===== src/rtl/serial_sub_pkg.sv =====
// Shared encodings and width limits for the bit-serial subtractor.
// Optional add mode is enabled by defining SERIAL_SUB_ADD_MODE_EN.
package serial_sub_pkg;

  typedef enum logic [1:0] {
    ST_IDLE = 2'd0,
    ST_RUN  = 2'd1,
    ST_DONE = 2'd2
  } state_e;

  localparam int WIDTH_MIN = 2;
  localparam int WIDTH_MAX = 32;

  function automatic bit width_legal(input int w);
    return (w >= WIDTH_MIN) && (w <= WIDTH_MAX);
  endfunction

endpackage


===== src/rtl/serial_sub_fs_cell.sv =====
// One-bit full subtractor cell; becomes a full adder/subtractor when
// SERIAL_SUB_ADD_MODE_EN is defined (mode=1 selects addition).
module fs_cell (
  input  logic a,
  input  logic b,
  input  logic bi,
`ifdef SERIAL_SUB_ADD_MODE_EN
  input  logic mode,
`endif
  output logic d,
  output logic bo
);

  // Sum/difference bit is the same XOR for both operations.
  always_comb begin
    d  = a ^ b ^ bi;
`ifdef SERIAL_SUB_ADD_MODE_EN
    if (mode) begin
      bo = (a & b) | ((a ^ b) & bi);
    end else begin
      bo = (~a & b) | (~(a ^ b) & bi);
    end
`else
    bo = (~a & b) | (~(a ^ b) & bi);
`endif
  end

endmodule


===== src/rtl/serial_sub.sv =====
// Bit-serial WIDTH-bit subtractor, LSB first, start/busy/done handshake.
// Define SERIAL_SUB_ADD_MODE_EN to add a 'mode' port selecting addition.
module serial_sub
  import serial_sub_pkg::*;
#(
  parameter int WIDTH = 8,
  parameter int CNT_W = $clog2(WIDTH) + 1
) (
  input  logic             clk,
  input  logic             rst,
  input  logic             start,
  input  logic [WIDTH-1:0] a,
  input  logic [WIDTH-1:0] b,
  input  logic             bin,
`ifdef SERIAL_SUB_ADD_MODE_EN
  input  logic             mode,
`endif
  output logic             busy,
  output logic             done,
  output logic [WIDTH-1:0] diff,
  output logic             bout
);

  localparam logic [CNT_W-1:0] CNT_LAST = CNT_W'(WIDTH - 1);

  state_e             state_q, state_d;
  logic [WIDTH-1:0]   a_sr_q, a_sr_d, b_sr_q, b_sr_d;
  logic [WIDTH-2:0]   res_sr_q, res_sr_d;
  logic [WIDTH-1:0]   shifted_s;
  logic               brw_q, brw_d;
  logic [CNT_W-1:0]   cnt_q, cnt_d;
  logic [WIDTH-1:0]   diff_q, diff_d;
  logic               bout_q, bout_d;
  logic               busy_q, busy_d, done_q, done_d;
  logic               cell_d, cell_bo;
`ifdef SERIAL_SUB_ADD_MODE_EN
  logic               mode_q, mode_d;
`endif

  fs_cell u_cell (
    .a   (a_sr_q[0]),
    .b   (b_sr_q[0]),
    .bi  (brw_q),
`ifdef SERIAL_SUB_ADD_MODE_EN
    .mode(mode_q),
`endif
    .d   (cell_d),
    .bo  (cell_bo)
  );

  // res_sr keeps only the WIDTH-1 bits already produced; the new bit joins on top.
  assign shifted_s = {cell_d, res_sr_q};

  // Next-state, datapath shifting and result capture.
  always_comb begin
    state_d  = state_q;
    a_sr_d   = a_sr_q;
    b_sr_d   = b_sr_q;
    res_sr_d = res_sr_q;
    brw_d    = brw_q;
    cnt_d    = cnt_q;
    diff_d   = diff_q;
    bout_d   = bout_q;
`ifdef SERIAL_SUB_ADD_MODE_EN
    mode_d   = mode_q;
`endif
    case (state_q)
      ST_IDLE: begin
        if (start) begin
          a_sr_d   = a;
          b_sr_d   = b;
          brw_d    = bin;
          res_sr_d = '0;
          cnt_d    = '0;
`ifdef SERIAL_SUB_ADD_MODE_EN
          mode_d   = mode;
`endif
          state_d  = ST_RUN;
        end else begin
          state_d  = ST_IDLE;
        end
      end
      ST_RUN: begin
        res_sr_d = shifted_s[WIDTH-1:1];
        a_sr_d   = {1'b0, a_sr_q[WIDTH-1:1]};
        b_sr_d   = {1'b0, b_sr_q[WIDTH-1:1]};
        brw_d    = cell_bo;
        cnt_d    = cnt_q + CNT_W'(1);
        if (cnt_q == CNT_LAST) begin
          diff_d  = shifted_s;
          bout_d  = cell_bo;
          state_d = ST_DONE;
        end else begin
          state_d = ST_RUN;
        end
      end
      ST_DONE: state_d = ST_IDLE;
      default: state_d = ST_IDLE;
    endcase
    busy_d = (state_d == ST_RUN);
    done_d = (state_d == ST_DONE);
  end

  // State and datapath registers.
  always_ff @(posedge clk or posedge rst) begin
    if (rst) begin
      state_q  <= ST_IDLE;
      a_sr_q   <= '0;
      b_sr_q   <= '0;
      res_sr_q <= '0;
      brw_q    <= 1'b0;
      cnt_q    <= '0;
      diff_q   <= '0;
      bout_q   <= 1'b0;
      busy_q   <= 1'b0;
      done_q   <= 1'b0;
`ifdef SERIAL_SUB_ADD_MODE_EN
      mode_q   <= 1'b0;
`endif
    end else begin
      state_q  <= state_d;
      a_sr_q   <= a_sr_d;
      b_sr_q   <= b_sr_d;
      res_sr_q <= res_sr_d;
      brw_q    <= brw_d;
      cnt_q    <= cnt_d;
      diff_q   <= diff_d;
      bout_q   <= bout_d;
      busy_q   <= busy_d;
      done_q   <= done_d;
`ifdef SERIAL_SUB_ADD_MODE_EN
      mode_q   <= mode_d;
`endif
    end
  end

  assign busy = busy_q;
  assign done = done_q;
  assign diff = diff_q;
  assign bout = bout_q;

endmodule


===== config.mk =====
export PLATFORM = ihp-sg13g2
export DESIGN_NAME = serial_sub
export DESIGN_NICKNAME = d
export VERILOG_FILES = /design/src/rtl/serial_sub_pkg.sv /design/src/rtl/serial_sub_fs_cell.sv /design/src/rtl/serial_sub.sv
export SDC_FILE = /design/constraint.sdc
export NUM_CORES = 1
export LEC_CHECK = 0
export BUFFER_PORTS_ARGS = -buffer_cell sg13g2_buf_2
export CAP_MARGIN = 20
export CORE_MARGIN = 25
export CORE_UTILIZATION = 50
export CTS_CLUSTER_SIZE = 4
export DETAILED_ROUTE_END_ITERATION = 8
export GPL_TIMING_DRIVEN = 0
export PLACE_DENSITY = 0.8
export REMOVE_ABC_BUFFERS = 1
export SYNTH_ARGS = -nofsm -noshare
export SYNTH_HDL_FRONTEND = slang
export SYNTH_SLANG_ARGS = --single-unit

===== constraint.sdc =====
create_clock -name clk -period 1.4 [get_ports clk]
set_input_delay 0.14 -clock clk [delete_from_list [all_inputs] [get_ports clk]]
set_output_delay 0.14 -clock clk [all_outputs]
set_load 0.05 [all_outputs]

==> flow_summary.yaml, run 1 <==
outcome:
  status: "finished, final reports clean"
cells_and_area:
  multi_input_area_um2: 1200
  diodes: 0
  num-fill-cells: 313
  layout.cells.non_filler: 189
  final_util_pct: 61.4
  layout-drive-gt1-share_pct: 24.3
  syn_to_final_growth_pct: 14.5
  fin_nets: 210
  regArea_um2: 1910
synth:
  synthMuxAreaShare_pct: 21.3
  yosysTopAreaCellShare_pct: 59.2
  syn_avg_cell_area_um2: 23.6
  yosysMostFrequentCell: "dfrbpq_1"
  synthXorXnorAreaFrac_pct: 0.899
  synth_compound_area_share_pct: 5.95
  syn_inst: 137
  ys_seq_area_share_pct: 59.2
  synthesis.area_um2: 3230
  yosys.area_share.simple_pct: 8.99
  synth_top_cells_by_count: "dfrbpq_1, mux2_1, a21o_1, and2_1, inv_1"
  ys.flop_type: "dfrbpq_1"
  synthTopCellsByArea: "dfrbpq_1, mux2_1, a21o_1"
  synth_cell_types: 25
  yosys_warnings: 1
  synth_seq_cells: 39
  synth_comb_area_leader: "multiplexers"
  synth_top_cell_by_area: "dfrbpq_1"
clocking:
  root_buffer: "buf_4"
  clock_path_buffers: 2
  htreeDepth: 3
  cts_inserted_buffers: 9
  cts_tree: "done"
  clock-sinks: 39
  cts_hold_buffers: 0
  clk_transition_reported_paths_ns: 0.04
  clock_latency_ns: 0.22
floorplanning:
  dieArea_um2: 17000
  fp.dieW_um: 130
  fp.dieH_um: 130
  num_rows: 20
  core_region_area_um2: 6020
  tap-cell-count: 0
  initial_core_util_pct: 53.6
  num_io_pins: 31
routing:
  vias: 1175
  drc: 0
  postRouteAntennaNets: 0
  drtIter0Drc: 70
  wl_per_cell_um: 28.3
  finalWirelength_mm: 5.36
  drt-pass1-iter-count: 4
  routed_via_density: 6.22
timing:
  setup_ws_ns: 0.0843
  finalCritPeriodShare_pct: 94.0
  skew_ns: 0.00415
  fanout_violations: 0
  worstMarginPinSlew_ns: 0.243
  slew_headroom_pct: 90.3
  fmax_mhz: 760
  setup_violations: 0
  rsz0062_at_grt: "false"
  hold_viol_final: 0
  post-route-min-period_ns: 1.32
  final-max-slew-violation-count: 0
global_route:
  use_metal4_pct: 0
  antenna_found_initial: 0
  grt_max_degree: 9
  grt_pass1_wl_mm: 8.47
  grt_pass1_vias: 1259
  metal3_usage_pct: 5.63
  grt.overflow.total: 0
  grt.total_usage_pct: 4.49
  use_metal2_pct: 13.2
  grt.busiest_layer: "Metal2"
placed_design:
  dp_hpwl_mm: 4.21
  place_inst: 178
  pre_cts_ws_ns: -0.209
  port_buffers: 30
  place.gp.congestion: 0.447
setup_path:
  r2r_setup_slack_ns: 0.08
  arrival_ns: 1.42
  critical_path_class: "reg -> reg"
  endpoint_kind: "flip-flop"
  path_max_fanout: 8
  setup.worst_path.start_class: "flip-flop"
  r2r_cells: 7
  crit_start: "done"
  rr_endpoint: "bout"
  required_ns: 1.50
  reg2reg_from: "done"
  endpoint: "bout"
min_path:
  hold_path.class: "in -> reg"
  hold_start: "bin"
run:
  cap_violations: 0
pwr:
  ir_worst_vdd_mv: 12.0
  leakagePower_nw: 166
  pwr_density_cell_nw_per_um2: 1110
## state kept, by name, summed over array words and instances, names as in the netlist
name      flops
brw_q         1
res_sr_q      7
diff          8
done          1
busy          1
cnt_q         4
bout          1
a_sr_q        8
b_sr_q        8
## worst min-delay path by stage
| stage | to | slack (ns) | cells past startpoint |
|---|---|---|---|
| floorplan | brw_q | 0.27 | 2 |
| global placement | res_sr_q[0] | 0.30 | 1 |
| detailed placement | b_sr_q[0] | 0.27 | 1 |
| CTS | brw_q | 0.12 | 3 |
| global route | brw_q | 0.13 | 3 |
| finish | brw_q | 0.13 | 3 |
## logic make-up (layout without fill, tap and decap cells)
logic type	count (synthesis)	count (layout)
flops	39	39
compound gates	16	16
simple gates	30	30
buf+inv	12	64
xor+xnor	2	2
mux	38	38
## metal layers
metal	vias up	wire length, um
Metal2	537	3340
Metal1	619	-
Metal5	-	16
Metal3	17	1900
Metal4	2	107
## stage by stage
stage / area (um2) / hold slack, ns / power [mW] / TNS, ns
6_report: 3700 / 0.134 / 4.09 / 0
5_1_grt: 3700 / 0.133 / 4.30 / 0
4_1_cts: 3690 / 0.120 / 4.10 / 0
3_5_place_dp: 3540 / 0.270 / 3.63 / -1.41
3_3_place_gp: 3420 / 0.299 / 3.52 / -0.742
2_1_floorplan: 3140 / 0.274 / 3.26 / -0.299
## cell usage in the layout (no fill, tap or decap), types with 2 or more instances in the layout
master	count
dfrbpq_1	39
mux2_1	38
buf_2	32
buf_1	15
a21o_1	11
buf_4	10
inv_1	7
and2_1	6
nand3_1	5
nor3_1	5
nand2b_1	3
nor2b_1	3
xnor2_1	2
o21ai_1	2
## where the power goes
part | total [mW] | internal (mW) | switching (mW)
Sequential | 2.35 | 2.16 | 0.189
Clock | 0.466 | 0.237 | 0.229
Combinational | 1.28 | 0.644 | 0.633
Total | 4.09 | 3.04 | 1.05
## final cells by class
cell class / count / area share, %
Clock buffer: 9 / 3.53
Timing Repair Buffer: 48 / 11.2
Inverter: 6 / 0.883
Multi-Input combinational cell: 86 / 32.6
Sequential cell: 39 / 51.7
Clock inverter: 1 / 0.147
## worst max-delay path, stage by stage (launching register included)
cell	delay, ns
dfrbpq_1	0.18
buf_1	0.14
nand2b_2	0.13
buf_1	0.14
buf_2	0.17
nor3_2	0.10
buf_1	0.15
mux2_1	0.18
## timing repair
item	4_1_cts	5_1_grt
pin swaps	1	0
hold endpoints to repair	0	0
setup buffers	1	0
resized for setup	1	4
setup endpoints to repair	8	17
Note: power is estimated with default switching activity, not from simulation.
==> run 2, diff against run 1 <==
Settings changed: REMOVE_ABC_BUFFERS 1 to unset, SYNTH_HIERARCHICAL set to 1.
==> run 2 against run 1 <==
  * Clock power grew 2%
  * Non-clock buffer count up 1
  * Register-to-register slack improved by 0.06 ns
==> flow_summary.yaml, run 2 <==
clocking:
  clock-sinks: 39
  clock_latency_ns: 0.22
  cts_inserted_buffers: 9
  clock_path_buffers: 2
  cts_hold_buffers: 0
  root_buffer: "buf_4"
  htreeDepth: 3
  clk_transition_reported_paths_ns: 0.04
  cts_tree: "done"
setup_path:
  cpMaxStageDelayCell: "dfrbpq_1"
  setup.worst_path.start_class: "flip-flop"
  r2r_setup_slack_ns: 0.14
  crit_family: "buffers and inverters"
  rr_endpoint: "diff[4]"
  critPathBufInv: 4
  path_max_fanout: 8
  required_ns: 1.50
  r2r_cells: 7
  path_depth: 7
  endpoint_kind: "flip-flop"
  cpPeakStageDelay_ns: 0.21
  arrival_ns: 1.36
  cp_cell_sequence: "nand2b_2, buf_8, buf_2, nor3_2, buf_8, buf_2, mux2_1"
  critical_path_class: "reg -> reg"
  reg2reg_from: "done"
timing:
  skew_ns: 0.00378
  fmax_mhz: 795
  final-max-slew-violation-count: 0
  slew_headroom_pct: 90.3
  setup_violations: 0
  fanout_violations: 0
  worstMarginPinSlew_ns: 0.243
  rsz0062_at_grt: "false"
  finalCritPeriodShare_pct: 89.8
  post-route-min-period_ns: 1.26
  hold_viol_final: 0
pwr:
  ir_worst_vdd_mv: 9.19
  power_mw: 4.06
  pwr_density_cell_nw_per_um2: 1110
  leakagePower_nw: 167
outcome:
  status: "finished, final reports clean"
global_route:
  grt_pass1_vias: 1223
  grt_max_degree: 9
  antenna_found_initial: 0
  grt_pass1_wl_mm: 8.48
  grt.total_usage_pct: 4.85
  grt.overflow.total: 0
synth:
  synthesis.nets: 150
  syn_inst: 130
  yosys.area_share.simple_pct: 4.34
  synth_seq_cells: 39
  synthTopCellsByArea: "dfrbpq_1, mux2_1, a22oi_1"
  ys_seq_area_share_pct: 60.9
  yosys_warnings: 4
  yosysTopAreaCellShare_pct: 60.9
  synth_compound_area_share_pct: 5.89
  synth_top_cells_by_count: "dfrbpq_1, mux2_1, inv_1, a22oi_1, o21ai_1"
  synthXorXnorAreaFrac_pct: 0.926
  synth_cell_types: 21
  synthesis.area_um2: 3140
  ys.flop_type: "dfrbpq_1"
  synth_top_cell_by_area: "dfrbpq_1"
  synthMuxAreaShare_pct: 22.6
  synth_comb_area_leader: "multiplexers"
  syn_avg_cell_area_um2: 24.1
cells_and_area:
  layout.cells.non_filler: 183
  syn_to_final_growth_pct: 16.3
  final_cell_mix: "mux2_1, dfrbpq_1, buf_2"
  diodes: 0
  num-fill-cells: 299
  layout-drive-gt1-share_pct: 28.4
  fin_nets: 204
floorplanning:
  fp.dieH_um: 129
  fp.dieW_um: 129
  core_region_area_um2: 5950
  dieArea_um2: 16700
  num_rows: 20
  num_io_pins: 31
  initial_core_util_pct: 52.7
  tap-cell-count: 0
routing:
  postRouteAntennaNets: 0
  routed_via_density: 6.12
  finalWirelength_mm: 5.41
  wl_per_cell_um: 29.6
  drc: 0
  drt-pass1-iter-count: 4
  vias: 1120
  drtIter0Drc: 57
placed_design:
  place.gp.congestion: 0.463
  place_inst: 173
  port_buffers: 30
  dp_hpwl_mm: 4.25
min_path:
  holdPathStages: 3
  hold_path.class: "in -> reg"
  holdPathEnd: "b_sr_q[7]"
  hold_start: "b[7]"
run:
  cap_violations: 0
==> run 2: through the flow <==
step	utilization [%]	hold slack [ns]	cell area, um2	TNS, ns	worst slack (ns)
floorplan	-	0.251	3140	0	0.336
global placement	57.3	0.285	3410	0	0.0975
detailed placement	58.9	0.302	3500	-0.244	-0.0407
CTS	61.2	0.0929	3640	0	0.0498
global route	61.3	0.0898	3650	0	0.0493
finish	61.3	0.0990	3650	0	0.143
==> run 2: final cells by class <==
| type | count | area [um2] | area share, % |
|---|---|---|---|
| Clock buffer | 9 | 131 | 3.58 |
| Buffer | 6 | 103 | 2.84 |
| Clock inverter | 1 | 5.44 | 0.149 |
| Sequential cell | 39 | 1910 | 52.4 |
| Timing Repair Buffer | 43 | 374 | 10.2 |
| Multi-Input combinational cell | 73 | 1060 | 29.0 |
| Inverter | 12 | 65.3 | 1.79 |
==> run 2: logic make-up after synthesis <==
group	Yosys count
buf+inv	18
flops	39
compound gates	18
mux	39
simple gates	14
xor+xnor	2
==> run 2: worst max-delay path by stage <==
stage / start / endpoint / slack, ns
CTS: done / diff[4] / 0.05
floorplan: done / bout / 0.34
global route: done / diff[4] / 0.05
global placement: rst / busy / 0.1
finish: done / diff[4] / 0.14
detailed placement: done / a_sr_q[0] / -0.04
==> run 2: metal layers <==
layer | vias to the layer above | routed length (um) | global-route usage, %
Metal1 | 592 | - | -
Metal2 | 503 | 3070 | 13.0
Metal3 | 25 | 2230 | 7.07
Metal4 | 0 | 118 | 0
Metal5 | - | 0 | 0
==> run 2: what timing repair did <==
action,CTS,global route
cloned,0,0
setup endpoints to repair,13,17
resized for setup,1,3
setup buffers,0,0
==> run 2: worst reg2reg max path, delay by kind of cell, from the launching register on <==
| family | cells | stage delay, ns |
|---|---|---|
| buffers and inverters | 4 | 0.49 |
| AND/OR/NAND/NOR | 2 | 0.27 |
| flip-flops | 1 | 0.21 |
| multiplexers | 1 | 0.19 |
==> run 2: where the power goes <==
part           switching (mW)  internal (mW)
Sequential              0.191           2.15
Clock                   0.240          0.237
Combinational           0.596          0.643
==> run 3, diff against run 2 <==
Settings changed: MAX_ROUTING_LAYER set to Metal4, PLACE_DENSITY 0.8 to 0.84.
==> run 3 against run 2 <==
  * Combinational power is essentially flat
  * Via count grew 1.1%
  * Clock power is essentially flat
  * Count of clock-buffer cells in the layout is the same
  * Non-clock buffer count grew 1
  * Worst hold slack gained 0.0041 ns
  * Cell count grew 0.55%
  * Largest cell class unchanged
  * Largest power group unchanged
==> flow_summary.yaml, run 3 (synthesized netlist as in run 2, its figures left out) <==
setup_path:
  critical_path_class: "reg -> reg"
  arrival_ns: 1.41
  path_max_fanout: 8
  endpoint_kind: "flip-flop"
  required_ns: 1.50
  setup.worst_path.start_class: "flip-flop"
cells_and_area:
  diodes: 0
  multi_input_area_um2: 1060
  fin_nets: 205
  layout.cells.non_filler: 184
  regArea_um2: 1910
  final_cell_mix: "mux2_1, dfrbpq_1, buf_2"
  layout-drive-gt1-share_pct: 27.7
  num-fill-cells: 297
  final_util_pct: 61.4
  syn_to_final_growth_pct: 16.4
min_path:
  hold_path.class: "in -> reg"
floorplanning:
  fp.dieW_um: 129
  core_region_area_um2: 5950
  dieArea_um2: 16700
  num_io_pins: 31
  num_rows: 20
  initial_core_util_pct: 52.7
  tap-cell-count: 0
  fp.dieH_um: 129
clocking:
  htreeDepth: 3
  root_buffer: "buf_4"
  cts_tree: "done"
  cts_inserted_buffers: 9
  clock_path_buffers: 2
  clock_latency_ns: 0.22
  clk_transition_reported_paths_ns: 0.04
  clock-sinks: 39
outcome:
  status: "finished, final reports clean"
pwr:
  leakagePower_nw: 167
  pwr_density_cell_nw_per_um2: 1110
  ir_worst_vdd_mv: 5.04
timing:
  worstMarginPinSlew_ns: 0.227
  final-max-slew-violation-count: 0
  finalCritPeriodShare_pct: 93.3
  fmax_mhz: 766
  skew_ns: 0.00358
  setup_ws_ns: 0.0937
  slew_headroom_pct: 90.9
  rsz0062_at_grt: "false"
  fanout_violations: 0
  post-route-min-period_ns: 1.31
  hold_ws_ns: 0.103
  setup_violations: 0
  hold_viol_final: 0
  finalSetupTns_ns: 0
routing:
  finalWirelength_mm: 5.27
  vias: 1132
  drtIter0Drc: 20
  postRouteAntennaNets: 0
  wl_metal4_um: 40
  metal3WireLength_mm: 2.08
  drc: 0
  metal2_length_mm: 3.15
  wl_per_cell_um: 28.6
  drt-pass1-iter-count: 4
  routed_via_density: 6.15
global_route:
  grt_pass1_wl_mm: 8.14
  grt.overflow.total: 0
  antenna_found_initial: 0
  grt.total_usage_pct: 6.46
  grt_max_degree: 9
  grt_pass1_vias: 1255
placed_design:
  dp_hpwl_mm: 4.11
  pre_cts_ws_ns: -0.0273
  place_inst: 173
  port_buffers: 30
  place.gp.congestion: 0.573
run:
  cap_violations: 0
-- run 3: stage by stage --
step	cell area, um2	total power [mW]
after floorplan	3140	3.27
after global placement	3410	3.50
after detailed placement	3500	3.60
after CTS	3640	4.09
after global routing	3650	4.25
final	3650	4.06
-- run 3: area by class of cell --
cell class / instances / share of cell area [%]
flip-flops and latches: 39 / 52.3
multi-input cells: 73 / 29.0
repair buffers: 44 / 10.4
clock buffers: 9 / 3.58
plain buffers: 6 / 2.83
inverters: 12 / 1.79
clock inverters: 1 / 0.149
-- run 3: worst max-delay path, cell delays in order, from the launching register on --
cell and delay [ns]:
dfrbpq_1 0.22, o21ai_1 0.16, buf_2 0.13, buf_1 0.20, buf_4 0.16, buf_1 0.17
a22oi_1 0.11, inv_1 0.04
-- run 3: final timing paths --
path | startpoint | slack, ns | cells after the start | end
max | busy | 0.09 | 7 | res_sr_q[5]
min | b[7] | 0.10 | 3 | b_sr_q[7]
max reg2reg | busy | 0.09 | 7 | res_sr_q[5]
min reg2reg | res_sr_q[0] | 0.31 | 2 | res_sr_q[0]
max in group asynchronous | rst | 0.78 | 4 | busy
min in group asynchronous | rst | 0.29 | 3 | diff[7]
-- run 3: report_power, final --
part	switching, mW	total, mW	internal [mW]
sequential	0.194	2.35	2.15
clock	0.242	0.480	0.238
combinational	0.592	1.23	0.641
-- run 3: per-layer routing --
layer	part of all wire [%]	up-vias	global-route usage (%)
Metal1	-	597	-
Metal2	60	527	12.5
Metal3	39	8	6.80
Metal4	0.76	0	0
Metal5	0	-	-
-- run 3: what timing repair did --
| action | CTS | global route |
|---|---|---|
| pin swaps | 0 | 1 |
| resized for setup | 2 | 1 |
| endpoints found under the setup margin | 14 | 6 |
| hold buffers | 0 | 0 |
| setup buffers | 0 | 1 |
